==> src/rtl/div_ctrl_pkg.sv <==
// Shared definitions for the RV32M divide unit.
// Contents:
//   DIV_DATA_WIDTH / DIV_CNT_WIDTH  default operand and counter widths
//   div_op_e                        DIV/DIVU/REM/REMU encoding; the decoder uses the same values
//   div_state_e                     controller states
//   is_signed_op / is_rem_op        helpers that decode an op
package div_ctrl_pkg;

  localparam int DIV_DATA_WIDTH = 32;
  localparam int DIV_CNT_WIDTH  = 5;

  typedef enum logic [1:0] {
    DIV_OP_DIV  = 2'b00,
    DIV_OP_DIVU = 2'b01,
    DIV_OP_REM  = 2'b10,
    DIV_OP_REMU = 2'b11
  } div_op_e;

  typedef enum logic [1:0] {
    DIV_STATE_IDLE = 2'b00,
    DIV_STATE_CALC = 2'b01,
    DIV_STATE_DONE = 2'b10
  } div_state_e;

  function automatic logic is_signed_op(input div_op_e op);
    return (op == DIV_OP_DIV) || (op == DIV_OP_REM);
  endfunction

  function automatic logic is_rem_op(input div_op_e op);
    return (op == DIV_OP_REM) || (op == DIV_OP_REMU);
  endfunction

endpackage

==> src/rtl/div_ctrl_if.sv <==
// Request/response bundle between EX and the divide unit.
// Signals:
//   div_req_i, div_op_i, dividend_i, divisor_i, flush_i   EX -> divider
//   div_busy_o, div_stall_o, div_valid_o, div_result_o    divider -> EX/writeback
// Modports: master (EX side), slave (divider side).
interface div_ctrl_if #(
  parameter int DATA_WIDTH = 32
);
  logic                  div_req_i;
  logic [1:0]            div_op_i;
  logic [DATA_WIDTH-1:0] dividend_i;
  logic [DATA_WIDTH-1:0] divisor_i;
  logic                  flush_i;
  logic                  div_busy_o;
  logic                  div_stall_o;
  logic                  div_valid_o;
  logic [DATA_WIDTH-1:0] div_result_o;

  modport master (
    output div_req_i, div_op_i, dividend_i, divisor_i, flush_i,
    input  div_busy_o, div_stall_o, div_valid_o, div_result_o
  );

  modport slave (
    input  div_req_i, div_op_i, dividend_i, divisor_i, flush_i,
    output div_busy_o, div_stall_o, div_valid_o, div_result_o
  );
endinterface

==> src/rtl/div_step.sv <==
// One combinational radix-2 restoring division step.
// Ports:
//   rem, quo, divisor    current partial remainder, quotient/dividend shift reg, divisor
//   rem_next, quo_next   values after shifting {rem,quo} left and trial-subtracting divisor
module div_step #(
  parameter int DATA_WIDTH = 32
) (
  input  logic [DATA_WIDTH-1:0] rem,
  input  logic [DATA_WIDTH-1:0] quo,
  input  logic [DATA_WIDTH-1:0] divisor,
  output logic [DATA_WIDTH-1:0] rem_next,
  output logic [DATA_WIDTH-1:0] quo_next
);
  // One extra bit: the shifted remainder can reach 2*divisor-1.
  logic [DATA_WIDTH:0] rem_sh;
  logic [DATA_WIDTH:0] diff;

  always_comb begin
    rem_sh = {rem, quo[DATA_WIDTH-1]};
    diff   = rem_sh - {1'b0, divisor};
    if (!diff[DATA_WIDTH]) begin
      rem_next = diff[DATA_WIDTH-1:0];
      quo_next = {quo[DATA_WIDTH-2:0], 1'b1};
    end else begin
      rem_next = rem_sh[DATA_WIDTH-1:0];
      quo_next = {quo[DATA_WIDTH-2:0], 1'b0};
    end
  end
endmodule

==> src/rtl/div_ctrl.sv <==
// Multi-cycle RV32M DIV/DIVU/REM/REMU unit for the EX stage.
// Ports:
//   clk   system clock, rising edge
//   rst   asynchronous active-high reset
//   bus   div_ctrl_if.slave: request/op/operands/flush in; busy/stall/valid/result out
// Runs 32 restoring steps on magnitudes, then sign-corrects. Divide-by-zero and
// signed overflow skip iteration and produce their result one cycle after acceptance.
module div_ctrl
  import div_ctrl_pkg::*;
#(
  parameter int DATA_WIDTH = DIV_DATA_WIDTH,
  parameter int CNT_WIDTH  = DIV_CNT_WIDTH
) (
  input logic clk,
  input logic rst,
  div_ctrl_if.slave bus
);

  div_state_e            state;
  logic [CNT_WIDTH-1:0]  cnt;
  logic                  rem_sel_q;
  logic                  q_neg_q;
  logic                  r_neg_q;
  logic [DATA_WIDTH-1:0] div_q;
  logic [DATA_WIDTH-1:0] rem_q;
  logic [DATA_WIDTH-1:0] quo_q;
  logic                  valid_q;
  logic [DATA_WIDTH-1:0] result_q;

  div_op_e               op_in;
  logic                  sgn_in;
  logic                  a_neg;
  logic                  b_neg;
  logic [DATA_WIDTH-1:0] a_abs;
  logic [DATA_WIDTH-1:0] b_abs;
  logic                  div_zero;
  logic                  overflow;
  logic [DATA_WIDTH-1:0] rem_next;
  logic [DATA_WIDTH-1:0] quo_next;
  logic [DATA_WIDTH-1:0] final_res;

  always_comb begin
    op_in    = div_op_e'(bus.div_op_i);
    sgn_in   = is_signed_op(op_in);
    a_neg    = sgn_in & bus.dividend_i[DATA_WIDTH-1];
    b_neg    = sgn_in & bus.divisor_i[DATA_WIDTH-1];
    a_abs    = a_neg ? ('0 - bus.dividend_i) : bus.dividend_i;
    b_abs    = b_neg ? ('0 - bus.divisor_i) : bus.divisor_i;
    div_zero = (bus.divisor_i == '0);
    overflow = sgn_in && (bus.dividend_i == {1'b1, {(DATA_WIDTH-1){1'b0}}})
                      && (bus.divisor_i == '1);
  end

  div_step #(.DATA_WIDTH(DATA_WIDTH)) u_step (
    .rem      (rem_q),
    .quo      (quo_q),
    .divisor  (div_q),
    .rem_next (rem_next),
    .quo_next (quo_next)
  );

  // Sign fix-up applied to the outcome of the final step so the result is
  // registered on the same edge that enters DONE.
  always_comb begin
    if (rem_sel_q) final_res = r_neg_q ? ('0 - rem_next) : rem_next;
    else           final_res = q_neg_q ? ('0 - quo_next) : quo_next;
  end

  always_ff @(posedge clk or posedge rst) begin
    if (rst) begin
      state     <= DIV_STATE_IDLE;
      cnt       <= '0;
      rem_sel_q <= 1'b0;
      q_neg_q   <= 1'b0;
      r_neg_q   <= 1'b0;
      div_q     <= '0;
      rem_q     <= '0;
      quo_q     <= '0;
      valid_q   <= 1'b0;
      result_q  <= '0;
    end else if (bus.flush_i) begin
      state    <= DIV_STATE_IDLE;
      cnt      <= '0;
      valid_q  <= 1'b0;
      result_q <= '0;
    end else begin
      case (state)
        DIV_STATE_IDLE: begin
          valid_q  <= 1'b0;
          result_q <= '0;
          if (bus.div_req_i) begin
            rem_sel_q <= is_rem_op(op_in);
            cnt       <= '0;
            if (div_zero) begin
              result_q <= is_rem_op(op_in) ? bus.dividend_i : '1;
              valid_q  <= 1'b1;
              state    <= DIV_STATE_DONE;
            end else if (overflow) begin
              result_q <= is_rem_op(op_in) ? '0 : {1'b1, {(DATA_WIDTH-1){1'b0}}};
              valid_q  <= 1'b1;
              state    <= DIV_STATE_DONE;
            end else begin
              rem_q   <= '0;
              quo_q   <= a_abs;
              div_q   <= b_abs;
              q_neg_q <= a_neg ^ b_neg;
              r_neg_q <= a_neg;
              state   <= DIV_STATE_CALC;
            end
          end
        end
        DIV_STATE_CALC: begin
          rem_q <= rem_next;
          quo_q <= quo_next;
          cnt   <= cnt + CNT_WIDTH'(1);
          if (cnt == CNT_WIDTH'(DATA_WIDTH-1)) begin
            valid_q  <= 1'b1;
            result_q <= final_res;
            state    <= DIV_STATE_DONE;
          end
        end
        DIV_STATE_DONE: begin
          valid_q  <= 1'b0;
          result_q <= '0;
          state    <= DIV_STATE_IDLE;
        end
        default: begin
          valid_q  <= 1'b0;
          result_q <= '0;
          state    <= DIV_STATE_IDLE;
        end
      endcase
    end
  end

  assign bus.div_busy_o   = (state != DIV_STATE_IDLE);
  assign bus.div_stall_o  = ~bus.flush_i &
                            (((state == DIV_STATE_IDLE) & bus.div_req_i) |
                             (state == DIV_STATE_CALC));
  assign bus.div_valid_o  = valid_q & ~bus.flush_i;
  assign bus.div_result_o = result_q;

endmodule

==> src/flat_wrapper.sv <==
// flat-port wrapper written by rule: the top's interface ports become plain ports
module div_ctrl_flat import div_ctrl_pkg::*;
#(
  parameter int DATA_WIDTH = DIV_DATA_WIDTH,
  parameter int CNT_WIDTH  = DIV_CNT_WIDTH
)
  (clk, rst, bus_div_req_i, bus_div_op_i, bus_dividend_i, bus_divisor_i, bus_flush_i, bus_div_busy_o, bus_div_stall_o, bus_div_valid_o, bus_div_result_o);
  div_ctrl_if #(.DATA_WIDTH(DATA_WIDTH)) bus_i ();
  input logic clk;
  input logic rst;
  input wire logic [$bits(bus_i.div_req_i)-1:0] bus_div_req_i;
  input wire logic [$bits(bus_i.div_op_i)-1:0] bus_div_op_i;
  input wire logic [$bits(bus_i.dividend_i)-1:0] bus_dividend_i;
  input wire logic [$bits(bus_i.divisor_i)-1:0] bus_divisor_i;
  input wire logic [$bits(bus_i.flush_i)-1:0] bus_flush_i;
  output wire logic [$bits(bus_i.div_busy_o)-1:0] bus_div_busy_o;
  output wire logic [$bits(bus_i.div_stall_o)-1:0] bus_div_stall_o;
  output wire logic [$bits(bus_i.div_valid_o)-1:0] bus_div_valid_o;
  output wire logic [$bits(bus_i.div_result_o)-1:0] bus_div_result_o;
  assign bus_i.div_req_i = bus_div_req_i;
  assign bus_i.div_op_i = bus_div_op_i;
  assign bus_i.dividend_i = bus_dividend_i;
  assign bus_i.divisor_i = bus_divisor_i;
  assign bus_i.flush_i = bus_flush_i;
  assign bus_div_busy_o = bus_i.div_busy_o;
  assign bus_div_stall_o = bus_i.div_stall_o;
  assign bus_div_valid_o = bus_i.div_valid_o;
  assign bus_div_result_o = bus_i.div_result_o;
  div_ctrl #(.DATA_WIDTH(DATA_WIDTH), .CNT_WIDTH(CNT_WIDTH)) u_core (.clk(clk), .rst(rst), .bus(bus_i));
endmodule
==> config.mk <==
export PLATFORM = asap7
export DESIGN_NAME = div_ctrl_flat
export DESIGN_NICKNAME = d
export VERILOG_FILES = /design/src/rtl/div_ctrl_pkg.sv /design/src/rtl/div_ctrl_if.sv /design/src/rtl/div_step.sv /design/src/rtl/div_ctrl.sv /design/src/flat_wrapper.sv
export SDC_FILE = /design/constraint.sdc
export NUM_CORES = 1
export LEC_CHECK = 0
export ABC_CLOCK_PERIOD_IN_PS = 1370
export BUFFER_PORTS_ARGS = -buffer_cell BUFx2_ASAP7_75t_R
export CAP_MARGIN = 40
export CORE_MARGIN = 0.75
export CORE_UTILIZATION = 55
export CORNER = WC
export CTS_BUF_LIST = BUFx16f_ASAP7_75t_R
export DETAILED_ROUTE_END_ITERATION = 8
export HOLD_SLACK_MARGIN = 10.0
export MAX_ROUTING_LAYER = M5
export PLACE_DENSITY = 0.82
export SYNTH_ARGS = -nofsm -noshare
export SYNTH_HDL_FRONTEND = slang
export SYNTH_SLANG_ARGS = --single-unit
export TNS_END_PERCENT = 50
==> constraint.sdc <==
# times in ps, capacitances in fF
create_clock -name clk -period 1370 [get_ports clk]
set_input_delay 137 -clock clk [delete_from_list [all_inputs] [get_ports clk]]
set_output_delay 137 -clock clk [all_outputs]
set_load 0.5 [all_outputs]
==> results of run 1 <==
## layer usage
| metal | vias up | part of all wire (%) |
|---|---|---|
| M1 | 5972 | - |
| M2 | 8941 | 37 |
| M3 | 1273 | 50 |
| M4 | 114 | 12 |
| M5 | 0 | 1.9 |
| M6 | 0 | 0 |
| M7 | - | 0 |
## registers in the layout, summed over array words and instances (netlist names)
register	cells
u_core.bus.div_result_o	32
u_core.rem_sel_q	1
u_core.quo_q	32
u_core.div_q	32
u_core.rem_q	32
u_core.q_neg_q	1
u_core.state	2
u_core.r_neg_q	1
u_core.valid_q	1
u_core.cnt	5
## cells by family (layout without fill, tap and decap cells)
logic type | Yosys count | after routing
compound gates | 507 | 507
flops | 139 | 139
fa+ha+maj | 15 | 15
buf+inv | 186 | 253
xor+xnor | 171 | 171
other cells | 1 | 139
simple gates | 580 | 580
## power by group through the flow
stage | clock [mW] | combinational [mW] | sequential (mW)
floorplan | 0 | 0.127 | 0.103
global route | 0.121 | 0.151 | 0.107
finish | 0.117 | 0.145 | 0.106
global placement | 0 | 0.142 | 0.106
CTS | 0.118 | 0.144 | 0.106
detailed placement | 0 | 0.144 | 0.107
## layout make-up
cell class | count | area share [%]
Clock buffer | 17 | 2.439
Sequential cell | 139 | 23.56
Multi-Input combinational cell | 1273 | 62.82
Timing Repair Buffer | 125 | 4.147
Clock inverter | 14 | 0.5412
Inverter | 97 | 1.923
Tap cell | 142 | 1.852
Tie cell | 139 | 2.719
## how the worst max path moves through the flow
stage | start | end | slack [ps]
floorplan | bus_divisor_i[4] | u_core.quo_q[18] | 276
global placement | bus_divisor_i[3] | u_core.rem_q[6] | 124
detailed placement | bus_dividend_i[0] | u_core.rem_q[1] | 110
CTS | u_core.div_q[0] | u_core.bus.div_result_o[27] | 159
global route | u_core.div_q[0] | u_core.bus.div_result_o[27] | 118
finish | u_core.div_q[0] | u_core.bus.div_result_o[27] | 147
## worst max-delay path, delay by kind of cell (launching register included)
family	cells	cell delay (ps)
simple gates	6	392
fa+ha+maj	2	95
compound gates	7	410
buf+inv	1	41
flops	1	110
xor+xnor	1	154
## placed cells by master (no fill, tap or decap), types with 14 or more instances in the layout
master       count
AO21x1         118
INVx1           95
OA211x2         81
NOR2x1          30
BUFx2          120
OA21x2         132
XNOR2x2        121
AND3x1         101
OR4x1           14
NAND2x1        131
AND4x1          35
AOI21x1         52
MAJx2           14
BUFx16f         17
OAI21x1         41
XOR2x2          50
AND5x1          18
OR2x2           38
DFFASRHQNx1    139
AO221x1         24
OR3x1           70
TIEHIx1        139
AO22x1          17
AND2x2         115
==> run summary, run 1 <==
================================================================================
Result of the run                                                   complete, but fails checks
Violations in the final reports                                       slew limit
Relative slew slack                                                      -4.531%
Initial Utilization                                                       55.35%
Worst path required time                                                 1443 ps
Instance count along the most critical hold path                               1
TritonCTS clock tree                                                        done
Vias after detailed routing                                               16,300
Reg clk slew, reported paths                                               19 ps
Area inside the core boundary                                         368.5 um^2
Area share of xor/xnor cells in the synthesized design                    13.45%
Endpoint of the worst register-to-register path                     u_core.bus.div_result_o[27]
Clock network latency to the later pin of the worst-skew pair              87 ps
Highest achievable clock rate                                         0.8178 GHz
Origin of the critical flop-to-flop path                            u_core.div_q[0]
Area Growth Syn to Fin                                                    9.628%
Critical path class                                                 flip-flop to flip-flop
Flop-to-flop setup slack                                                  147 ps
Instance count after placement with tap cells included                     1,915
Switching power share of the total                                        36.18%
Final GP Congestion                                                       0.6772
Worst hold-check path type                                          flip-flop to flip-flop
Worst Setup End Kind                                                   flip-flop
Total track usage                                                         17.39%
Share of synthesized flip-flops with an asynchronous set or reset         100.0%
Area fraction of the dominant cell type after synthesis                   25.83%
Adder and majority gate portion of the synthesized area                   1.001%
Unique cell type count in the Yosys netlist                                   40
Cell area after layout                                                223.6 um^2
DRT M2 WL                                                               1.758 mm
Count of antenna diodes in the layout                                          0
FF/Latch Area                                                         52.69 um^2
Number of setup buffers added after CTS                                        0
Global routing M4 resource utilization                                    2.616%
Pre-CTS worst setup slack                                               110.4 ps
Count of pins on the block boundary                                          105
Iteration-0 DRC Markers                                                      454
Largest family of logic cells by synthesized area                   compound AO/OA/AOI/OAI gates
WHS Endpoint                                                        u_core.bus.div_result_o[23]
Placed cell areas                                                     217.0 um^2
Post-synthesis sequential element count                                      139
Area leader, netlist                                                 DFFASRHQNx1
Fraction of the mapped netlist area in compound gates                     28.19%
Tightest Pin Transition                                                 334.5 ps
Sequential fraction of the synthesis area                                 25.83%
Cells after synthesis                                                      1,599
Highest cell delay on the worst timing path                               154 ps
Power, Total                                                           0.3683 mW
WL/cell                                                                 2.455 um
Fraction of the cycle the final worst path needs                          89.25%
Final-stage net count                                                      1,863
Shortest clock period the worst path allows after layout                 1223 ps
Library cell with the highest instance count after synthesis         DFFASRHQNx1
Data arrival time of the critical path                                   1296 ps
Design internal power                                                  0.2324 mW
Fraction of layout cells with a size suffix above 1                       40.52%
DRC violation count after routing                                              0
Number of global-route vias before repair                                 14,410
Sequence of cells on the critical path                              INVx1 -> AND2x2 -> FAx1 -> MAJx2 -> OA211x2 -> AO221x1 -> NAND3x1 -> AND2x2 -> OA21x2 -> XNOR2x2 -> AO221x1 -> AND5x1 -> AND5x1 -> AND5x1 -> OAI21x1 -> AO222x2 -> AO21x1
Buffers on Ports                                                             104
Overflow after GRT                                                             0
Final count of pins violating max slew                                        26
Sequential group share of total power                                      28.8%
Unrepaired setup endpoints after global routing                            false
Post-DP HPWL                                                            3.628 mm
Length of the first detailed-routing pass in iterations                        4
Layout Skew                                                             8.279 ps
Floorplan row count                                                           71
Maximum count of clock buffers along a single path                             2
End-of-flow core utilization                                              60.68%
Final Non-Filler Cells                                                     1,946
Filler cell count                                                          1,934
DR WL M4                                                                  554 um
First-pass GRT wire length                                              7.459 mm
List of most frequent post-synthesis cells                          139 x DFFASRHQNx1, 132 x OA21x2, 131 x NAND2x1, 121 x XNOR2x2, 118 x AO21x1
GR Util M3                                                                27.31%
Simple logic cell fraction of the synthesized area                        26.23%
Smallest hold slack                                                     82.86 ps
Clock network fraction of total power                                      31.8%
Die width                                                               20.76 um
Origin of the worst min-delay path                                  u_core.bus.div_result_o[23]
Routing layer with the top usage in global route                              M2
Max IR drop VDD                                                        0.9914 mV
Combinational cell fraction of total power                                 39.4%
Total Die Area                                                        430.9 um^2
Static leakage                                                           2670 nW
Worst r2r path cells                                                          17
Max-cap viol count                                                             0
Predominant post-synthesis flop cell                                 DFFASRHQNx1
Routed wire length on M3                                                2.375 mm
Vias per Instance                                                          8.376
Yosys warnings                                                                 1
Launching element type of the critical path                            flip-flop
PostCTS Resize Cnt                                                             0
Psw                                                                    0.1333 mW
Final setup violating endpoints                                                0
Antenna-violating nets left                                                    0
Total CTS buffers                                                             17
Largest net degree at the start of global routing                             97
Final-layout setup total negative slack                                     0 ps
Top fanout value on the critical path                                         34
Final number of hold-violating endpoints                                       0
Cts hold-fix bufs                                                              0
CTS root buffer                                                          BUFx16f
M2 GRT Util                                                               32.62%
Cell repeated most along the worst path                                   AND5x1
Post-Synthesis Cell Area                                              204.0 um^2
Areal power density over the cells                                  1647 mW/mm^2
Crit path setup slack, layout                                           147.2 ps
Top post-synthesis cells by area                                    DFFASRHQNx1 26%, XNOR2x2 9.5%, OA21x2 6.6%
CTS HTree Levels                                                               4
Die extent in y                                                         20.76 um
Clock sink count                                                             139
Avg Inst Size Synth                                                  0.1276 um^2
Total wirelength of the detailed-routed design                          4.778 mm
Combined area of the multi-input logic cells                          140.5 um^2
CP max stage cell                                                        XNOR2x2
================================================================================
Note: power is estimated with default switching activity, not from simulation.
==> inputs of run 2 (changes only) <==
Settings changed: ABC_AREA from default to 1.
==> run 2 against run 1 <==
The flow now finishes without violations. Register-to-register slack gained 180 ps. Critical endpoint is now u_core.bus.div_result_o[24]. Via count grew 9.5%. Highest routed layer unchanged. Global-route usage grew 0.53 points. Final area grew 9.6%. Combinational power grew to 3.7 times the previous value. Die area grew 9.2%.
==> run summary, run 2 <==
================================================================================
Result of the run                                                      completed
Fraction of layout cells with a size suffix above 1                       22.93%   -18 points
Reg clk slew, reported paths                                               20 ps   about the same
Sequence of cells on the critical path                              INVx1 -> NOR2x1 -> FAx1 -> OAI21x1 -> AOI21x1 -> NAND2x1 -> AOI21x1 -> OAI21x1 -> NAND3x1 -> BUFx2 -> AOI21x1 -> NOR2x1 -> INVx1 -> NAND2x1 -> OAI21x1 -> NAND3x2 -> NOR3x1 -> AND2x2 -> OAI21x1 -> AOI21x1 -> OAI21x1
Origin of the critical flop-to-flop path                            u_core.quo_q[31]
Yosys warnings                                                                 1   unchanged
Count of pins on the block boundary                                          105   unchanged
DR WL M4                                                                  662 um   +19%
Area leader, netlist                                                 DFFASRHQNx1
Worst Setup End Kind                                                   flip-flop
Highest achievable clock rate                                         0.9614 GHz   +18%
Worst hold-check path type                                          flip-flop to flip-flop
Final-layout setup total negative slack                                     0 ps   unchanged
Sequential fraction of the synthesis area                                 23.49%   -2.3 points
Die width                                                               21.69 um   +4.5%
Initial Utilization                                                       55.73%   +0.38 points
Antenna-violating nets left                                                    0   unchanged
Top post-synthesis cells by area                                    DFFASRHQNx1 23%, OAI21x1 11%, NAND2x1 8.3%
Number of setup buffers added after CTS                                        0   unchanged
Worst r2r path cells                                                          21   +4
Shortest clock period the worst path allows after layout                 1040 ps   -182.6 ps
Vias per Instance                                                          7.725   -7.8%
Unrepaired setup endpoints after global routing                            false
Total track usage                                                         17.92%   +0.53 points
Cts hold-fix bufs                                                              0   unchanged
Area inside the core boundary                                         402.4 um^2   +9.2%
FF/Latch Area                                                         52.69 um^2   unchanged
Overflow after GRT                                                             0   unchanged
Endpoint of the worst register-to-register path                     u_core.bus.div_result_o[24]
Area Growth Syn to Fin                                                    9.303%
Die extent in y                                                         21.69 um   +4.5%
Largest net degree at the start of global routing                             74   -24%
Clock network latency to the later pin of the worst-skew pair              87 ps   about the same
Most frequent cells in the layout                                   277 x INVx1, 214 x NAND2x1, 202 x OAI21x1
Avg Inst Size Synth                                                  0.1152 um^2   -9.7%
Routed wire length on M3                                                2.681 mm   +13%
Combined area of the multi-input logic cells                          152.6 um^2   +8.6%
Origin of the worst min-delay path                                  u_core.bus.div_result_o[0]
Library cell with the highest instance count after synthesis               INVx1
Layout Skew                                                             10.65 ps   +2.370 ps
Area fraction of the dominant cell type after synthesis                   23.49%   -2.3 points
Placed cell areas                                                     237.8 um^2   +9.6%
Final-stage net count                                                      2,221   +19%
Buffers on Ports                                                             104   unchanged
Fraction of the cycle the final worst path needs                          75.92%   -13 points
Floorplan row count                                                           74   +4.2%
Data arrival time of the critical path                                   1087 ps   -209 ps
Total Die Area                                                        470.6 um^2   +9.2%
Final count of pins violating max slew                                         0   -100%
Number of global-route vias before repair                                 16,280   +13%
Iteration-0 DRC Markers                                                      362   -20%
DRT M2 WL                                                               1.951 mm   +11%
Launching element type of the critical path                            flip-flop
Length of the first detailed-routing pass in iterations                        4   unchanged
Instance count after placement with tap cells included                     2,279   +19%
Highest cell delay on the worst timing path                               111 ps   -43 ps
Share of synthesized flip-flops with an asynchronous set or reset         100.0%   unchanged
Critical path class                                                 flip-flop to flip-flop
Final number of hold-violating endpoints                                       0   unchanged
CTS root buffer                                                          BUFx16f
WHS Endpoint                                                        u_core.bus.div_result_o[0]
Flop-to-flop setup slack                                                  330 ps   +183 ps
Final Non-Filler Cells                                                     2,311   +19%
First-pass GRT wire length                                              8.421 mm   +13%
Predominant post-synthesis flop cell                                 DFFASRHQNx1
Tightest Pin Transition                                                 245.9 ps   -88.64 ps
Relative slew slack                                                       23.17%   +28 points
Worst path required time                                                 1417 ps   -26 ps
Areal power density over the cells                                  3233 mW/mm^2   +96%
Largest delay contributor family on the critical path               simple AND/OR/NAND/NOR gates
Total CTS buffers                                                             17   unchanged
Post-Synthesis Cell Area                                              224.3 um^2   +10%
Maximum count of clock buffers along a single path                             2   unchanged
Vias after detailed routing                                               17,850   +9.5%
Count of antenna diodes in the layout                                          0   unchanged
Total wirelength of the detailed-routed design                          5.413 mm   +13%
Final GP Congestion                                                       0.7113   +5.0%
Post-synthesis sequential element count                                      139   unchanged
CTS HTree Levels                                                               4   unchanged
Cell repeated most along the worst path                                  OAI21x1
Cells after synthesis                                                      1,946   +22%
Instance count along the most critical hold path                               1   unchanged
Max-cap viol count                                                             0   unchanged
Post-DP HPWL                                                            4.292 mm   +18%
DRC violation count after routing                                              0   unchanged
TritonCTS clock tree                                                        done
CP max stage cell                                                    DFFASRHQNx1
Max IR drop VDD                                                         1.880 mV   +90%
Unique cell type count in the Yosys netlist                                   43   +7.5%
WL/cell                                                                 2.342 um   -4.6%
List of most frequent post-synthesis cells                          281 x INVx1, 214 x NAND2x1, 202 x OAI21x1, 195 x NOR2x1, 164 x AO21x1
Most common cell after layout, fill and taps aside                         INVx1
Clock sink count                                                             139   unchanged
WP buf/inv                                                                     3   +2
PostCTS Resize Cnt                                                             0   unchanged
Filler cell count                                                          2,069   +7.0%
Final setup violating endpoints                                                0   unchanged
Cell area after layout                                                245.1 um^2   +9.6%
Static leakage                                                           2587 nW   -3.1%
Top fanout value on the critical path                                         22   -35%
================================================================================
[run 2: cell count changes in the layout (fill, tap and decap cells not counted), sizes merged, moves of 29 or more]
| cell | change |
|---|---|
| XNOR2 | -97 |
| AND2 | -29 |
| NOR2 | +171 |
| NAND2 | +92 |
| OAI21 | +161 |
| AOI21 | +105 |
| INV | +186 |
| AND3 | -33 |
| OA21 | -65 |
| AO21 | +46 |
| OA211 | -80 |
| XOR2 | +56 |
| OR2 | -31 |
[run 2: how the worst max path moves through the flow]
stage,start,to,cells after the start
global placement,bus_dividend_i[0],u_core.quo_q[20],18
floorplan,u_core.quo_q[31],u_core.bus.div_result_o[20],22
global route,u_core.quo_q[31],u_core.bus.div_result_o[24],21
CTS,u_core.quo_q[31],u_core.bus.div_result_o[20],22
finish,u_core.quo_q[31],u_core.bus.div_result_o[24],21
detailed placement,bus_divisor_i[0],u_core.quo_q[6],17
[run 2: cell families (layout without fill, tap and decap cells)]
kind of cell | count (synthesis) | in the layout | synth area share (%)
AOI/OAI and AO/OA | 621 | 621 | 30.08
xor gates and xnor gates | 130 | 130 | 9.297
adders and majority gates | 6 | 6 | 0.3836
buffers and inverters | 367 | 446 | 8.464
DFF | 139 | 139 | 23.49
other | 1 | 139 | 0.01950
and+or+nand+nor | 682 | 682 | 28.26
[run 2: power by group]
part	leakage [nW]	switching, mW	internal, mW	total, mW
clock	144	0.0488	0.0713	0.120
combinational	2150	0.323	0.214	0.539
sequential	292	0.0307	0.102	0.133
[run 2: cell type report]
class,count,share of cell area (%)
flip-flops and latches,139,21.50
clock inverters,15,0.7494
repair buffers,130,3.920
well taps,148,1.761
multi-input cells,1439,62.24
inverters,284,5.133
clock buffers,17,2.224
tie cells,139,2.480
[run 2: worst reg2reg max path, stage by stage, from the launching register on]
cell         delay, ps
DFFASRHQNx1        111
INVx1               53
NOR2x1              35
FAx1                53
OAI21x1             34
AOI21x1             40
NAND2x1             24
AOI21x1             28
OAI21x1             34
NAND3x1             42
BUFx2              108
AOI21x1             52
NOR2x1              43
INVx1               43
NAND2x1             43
OAI21x1             45
NAND3x2             62
NOR3x1              39
AND2x2              41
OAI21x1             27
AOI21x1             22
OAI21x1             26
[run 2: layer usage]
layer | global-route usage [%] | share of wire [%] | up-vias
M1 | - | - | 6611
M2 | 33.17 | 36 | 9880
M3 | 28.23 | 50 | 1237
M4 | 2.965 | 12 | 125
M5 | 2.578 | 2.2 | 0
M6 | - | 0 | 0
M7 | - | 0 | -
[run 2: through the flow]
| stage | hold slack, ps | power, mW | utilization [%] | worst slack [ps] |
|---|---|---|---|---|
| finish | 86.95 | 0.7926 | 60.91 | 329.8 |
| global route | 90.50 | 0.8191 | 60.91 | 294.1 |
| CTS | 86.20 | 0.7867 | 60.91 | 342.8 |
| detailed placement | 84.49 | 0.6646 | 59.10 | 316.8 |
| global placement | 88.33 | 0.6580 | 59.10 | 337.9 |
| floorplan | 79.75 | 0.6001 | - | 522.4 |
==> inputs of run 3 (changes only) <==
Settings changed: ABC_CLOCK_PERIOD_IN_PS 1370 to 1046.
Clock period 1370 ps to 1046 ps, I/O delays scaled along.
==> run 3 against run 2 <==
Global-route usage barely moved. Critical endpoint is now u_core.bus.div_result_o[20]. Core utilization rose by 0.080 points. Register-to-register slack got worse by 280 ps. Critical path depth rose by 1. Setup slack got worse by 280 ps. Via count fell by 0.45%. Non-clock buffer count did not move. Clock skew fell by 2.4 ps. Combinational power rose by 31%.
==> run summary, run 3 (synthesis gave the netlist of run 2 again) <==
============================================================================
Result of the run                                                  completed
DR WL M4                                                              726 um   +9.7%
First-pass GRT wire length                                          8.392 mm   -0.34%
Top fanout value on the critical path                                     22   unchanged
Final-layout setup total negative slack                                 0 ps   unchanged
Floorplan row count                                                       74   unchanged
Critical path class                                             flip-flop to flip-flop
Relative slew slack                                                   18.08%   -5.1 points
CTS HTree Levels                                                           4   unchanged
Origin of the critical flop-to-flop path                        u_core.quo_q[31]
Filler cell count                                                      2,125   +2.7%
Cts hold-fix bufs                                                          0   unchanged
Routed wire length on M3                                            2.733 mm   +1.9%
Final-stage net count                                                  2,221   unchanged
Post-DP HPWL                                                        4.289 mm   about the same
Number of setup buffers added after CTS                                    0   unchanged
Final count of pins violating max slew                                     0   unchanged
Area Growth Syn to Fin                                                9.446%
Highest achievable clock rate                                      1.004 GHz   +4.4%
Count of pins on the block boundary                                      105   unchanged
Fraction of layout cells with a size suffix above 1                   22.93%   unchanged
Clock network latency to the later pin of the worst-skew pair          86 ps   about the same
Number of global-route vias before repair                             16,140   -0.90%
Length of the first detailed-routing pass in iterations                    5   +1
Total Die Area                                                    470.6 um^2   unchanged
Static leakage                                                       2599 nW   +0.46%
Max IR drop VDD                                                     2.561 mV   +36%
Total CTS buffers                                                         17   unchanged
Final number of hold-violating endpoints                                   0   unchanged
Total wirelength of the detailed-routed design                      5.434 mm   +0.39%
WL/cell                                                             2.351 um   +0.39%
Count of antenna diodes in the layout                                      0   unchanged
Most frequent cells in the layout                               277 x INVx1, 214 x NAND2x1, 202 x OAI21x1
Unrepaired setup endpoints after global routing                        false
Iteration-0 DRC Markers                                                  339   -6.4%
PostCTS Resize Cnt                                                         0   unchanged
Endpoint of the worst register-to-register path                 u_core.bus.div_result_o[20]
Final setup violating endpoints                                            0   unchanged
DRT M2 WL                                                           1.883 mm   -3.5%
Die width                                                           21.69 um   unchanged
Worst hold-check path type                                      input port to asynchronous set/reset pin
Maximum count of clock buffers along a single path                         2   unchanged
Cell area after layout                                            245.5 um^2   +0.13%
Worst r2r path cells                                                      22   +4.8%
Die extent in y                                                     21.69 um   unchanged
Max-cap viol count                                                         0   unchanged
Launching element type of the critical path                        flip-flop
Worst Setup End Kind                                               flip-flop
Vias after detailed routing                                           17,770   -0.45%
Shortest clock period the worst path allows after layout            996.3 ps   -43.82 ps
Layout Skew                                                         8.277 ps   -2.372 ps
Total track usage                                                     17.96%   +0.037 points
Vias per Instance                                                      7.690   -0.45%
Placed cell areas                                                 238.2 um^2   +0.13%
Data arrival time of the critical path                               1040 ps   -47 ps
Flop-to-flop setup slack                                               50 ps   -280 ps
Tightest Pin Transition                                             262.1 ps   +16.28 ps
Antenna-violating nets left                                                0   unchanged
Initial Utilization                                                   55.73%   unchanged
Overflow after GRT                                                         0   unchanged
Largest net degree at the start of global routing                         93   +26%
DRC violation count after routing                                          0   unchanged
Worst path required time                                             1090 ps   -328 ps
Buffers on Ports                                                         104   unchanged
Most common cell after layout, fill and taps aside                     INVx1
TritonCTS clock tree                                                    done
Areal power density over the cells                              4226 mW/mm^2   +31%
Clock sink count                                                         139   unchanged
CTS root buffer                                                      BUFx16f
Area inside the core boundary                                     402.4 um^2   unchanged
Fraction of the cycle the final worst path needs                      95.25%   +19 points
Reg clk slew, reported paths                                           18 ps   -2 ps
Final GP Congestion                                                   0.6998   -1.6%
============================================================================
==> run 3: cell types whose count changed in the layout (fill, tap and decap cells not counted) <==
cell	change
INVx4	-2
BUFx6f	+3
INVx5	+1
BUFx3	+6
INVx6	+1
INVx2	+2
BUFx2	-9
INVx3	-2
==> run 3: worst max-delay path, stage by stage (launching register included) <==
cell         delay [ps]
DFFASRHQNx1         109
INVx1                51
NOR2x1               33
FAx1                 52
INVx1                43
AOI21x1              29
OAI21x1              22
OAI21x1              44
NAND2x1              24
AOI21x1              29
OAI21x1              28
BUFx3                75
AOI21x1              33
NOR2x1               39
INVx1                42
NAND2x1              30
OAI21x1              58
NAND3x2              41
OR2x2                49
OA21x2               38
NAND2x1              23
AOI21x1              26
OAI21x1              21
==> run 3: how the worst max path moves through the flow <==
stage,slack (ps),cells past startpoint,from,to
2_1_floorplan,198,22,u_core.quo_q[31],u_core.bus.div_result_o[20]
3_3_place_gp,83,22,u_core.quo_q[31],u_core.bus.div_result_o[20]
3_5_place_dp,71,22,u_core.quo_q[31],u_core.bus.div_result_o[20]
4_1_cts,65,22,u_core.quo_q[31],u_core.bus.div_result_o[20]
5_1_grt,18,21,u_core.div_q[1],u_core.bus.div_result_o[28]
6_report,50,22,u_core.quo_q[31],u_core.bus.div_result_o[20]
==> run 3: layout make-up <==
type,count,area (um^2),area share (%)
tie,139,6.080,2.477
sequential,139,52.69,21.47
clock buffer,17,5.453,2.222
inverter,284,12.58,5.126
tap,148,4.316,1.758
clock inverter,15,1.852,0.7544
multi-input combinational,1439,152.6,62.16
timing repair buffer,130,9.914,4.039
==> run 3: per-stage QoR <==
stage	hold WS, ps	worst slack (ps)	instances	util, %	power, mW
final	56.25	49.65	2311	60.99	1.037
after global routing	60.02	17.63	2311	60.99	1.072
after CTS	56.22	65.08	2311	60.99	1.031
after detailed placement	85.08	71.26	2279	59.18	0.8706
after global placement	84.45	82.55	2279	59.18	0.8615
after floorplan	79.75	198.4	2084	-	0.7853
==> run 3: routing by layer <==
layer / vias to the layer above / GRT usage (%) / part of all wire [%]
M3: 1341 / 28.71 / 50
M5: 0 / 2.249 / 1.7
M7: - / - / 0
M2: 9700 / 32.64 / 35
M4: 120 / 3.405 / 13
M6: 0 / - / 0
M1: 6611 / - / -
==> run 3: power breakdown <==
| group | internal (mW) | switching (mW) |
|---|---|---|
| clock network | 0.0934 | 0.0645 |
| logic | 0.281 | 0.422 |
| registers | 0.134 | 0.0400 |
| total | 0.508 | 0.527 |
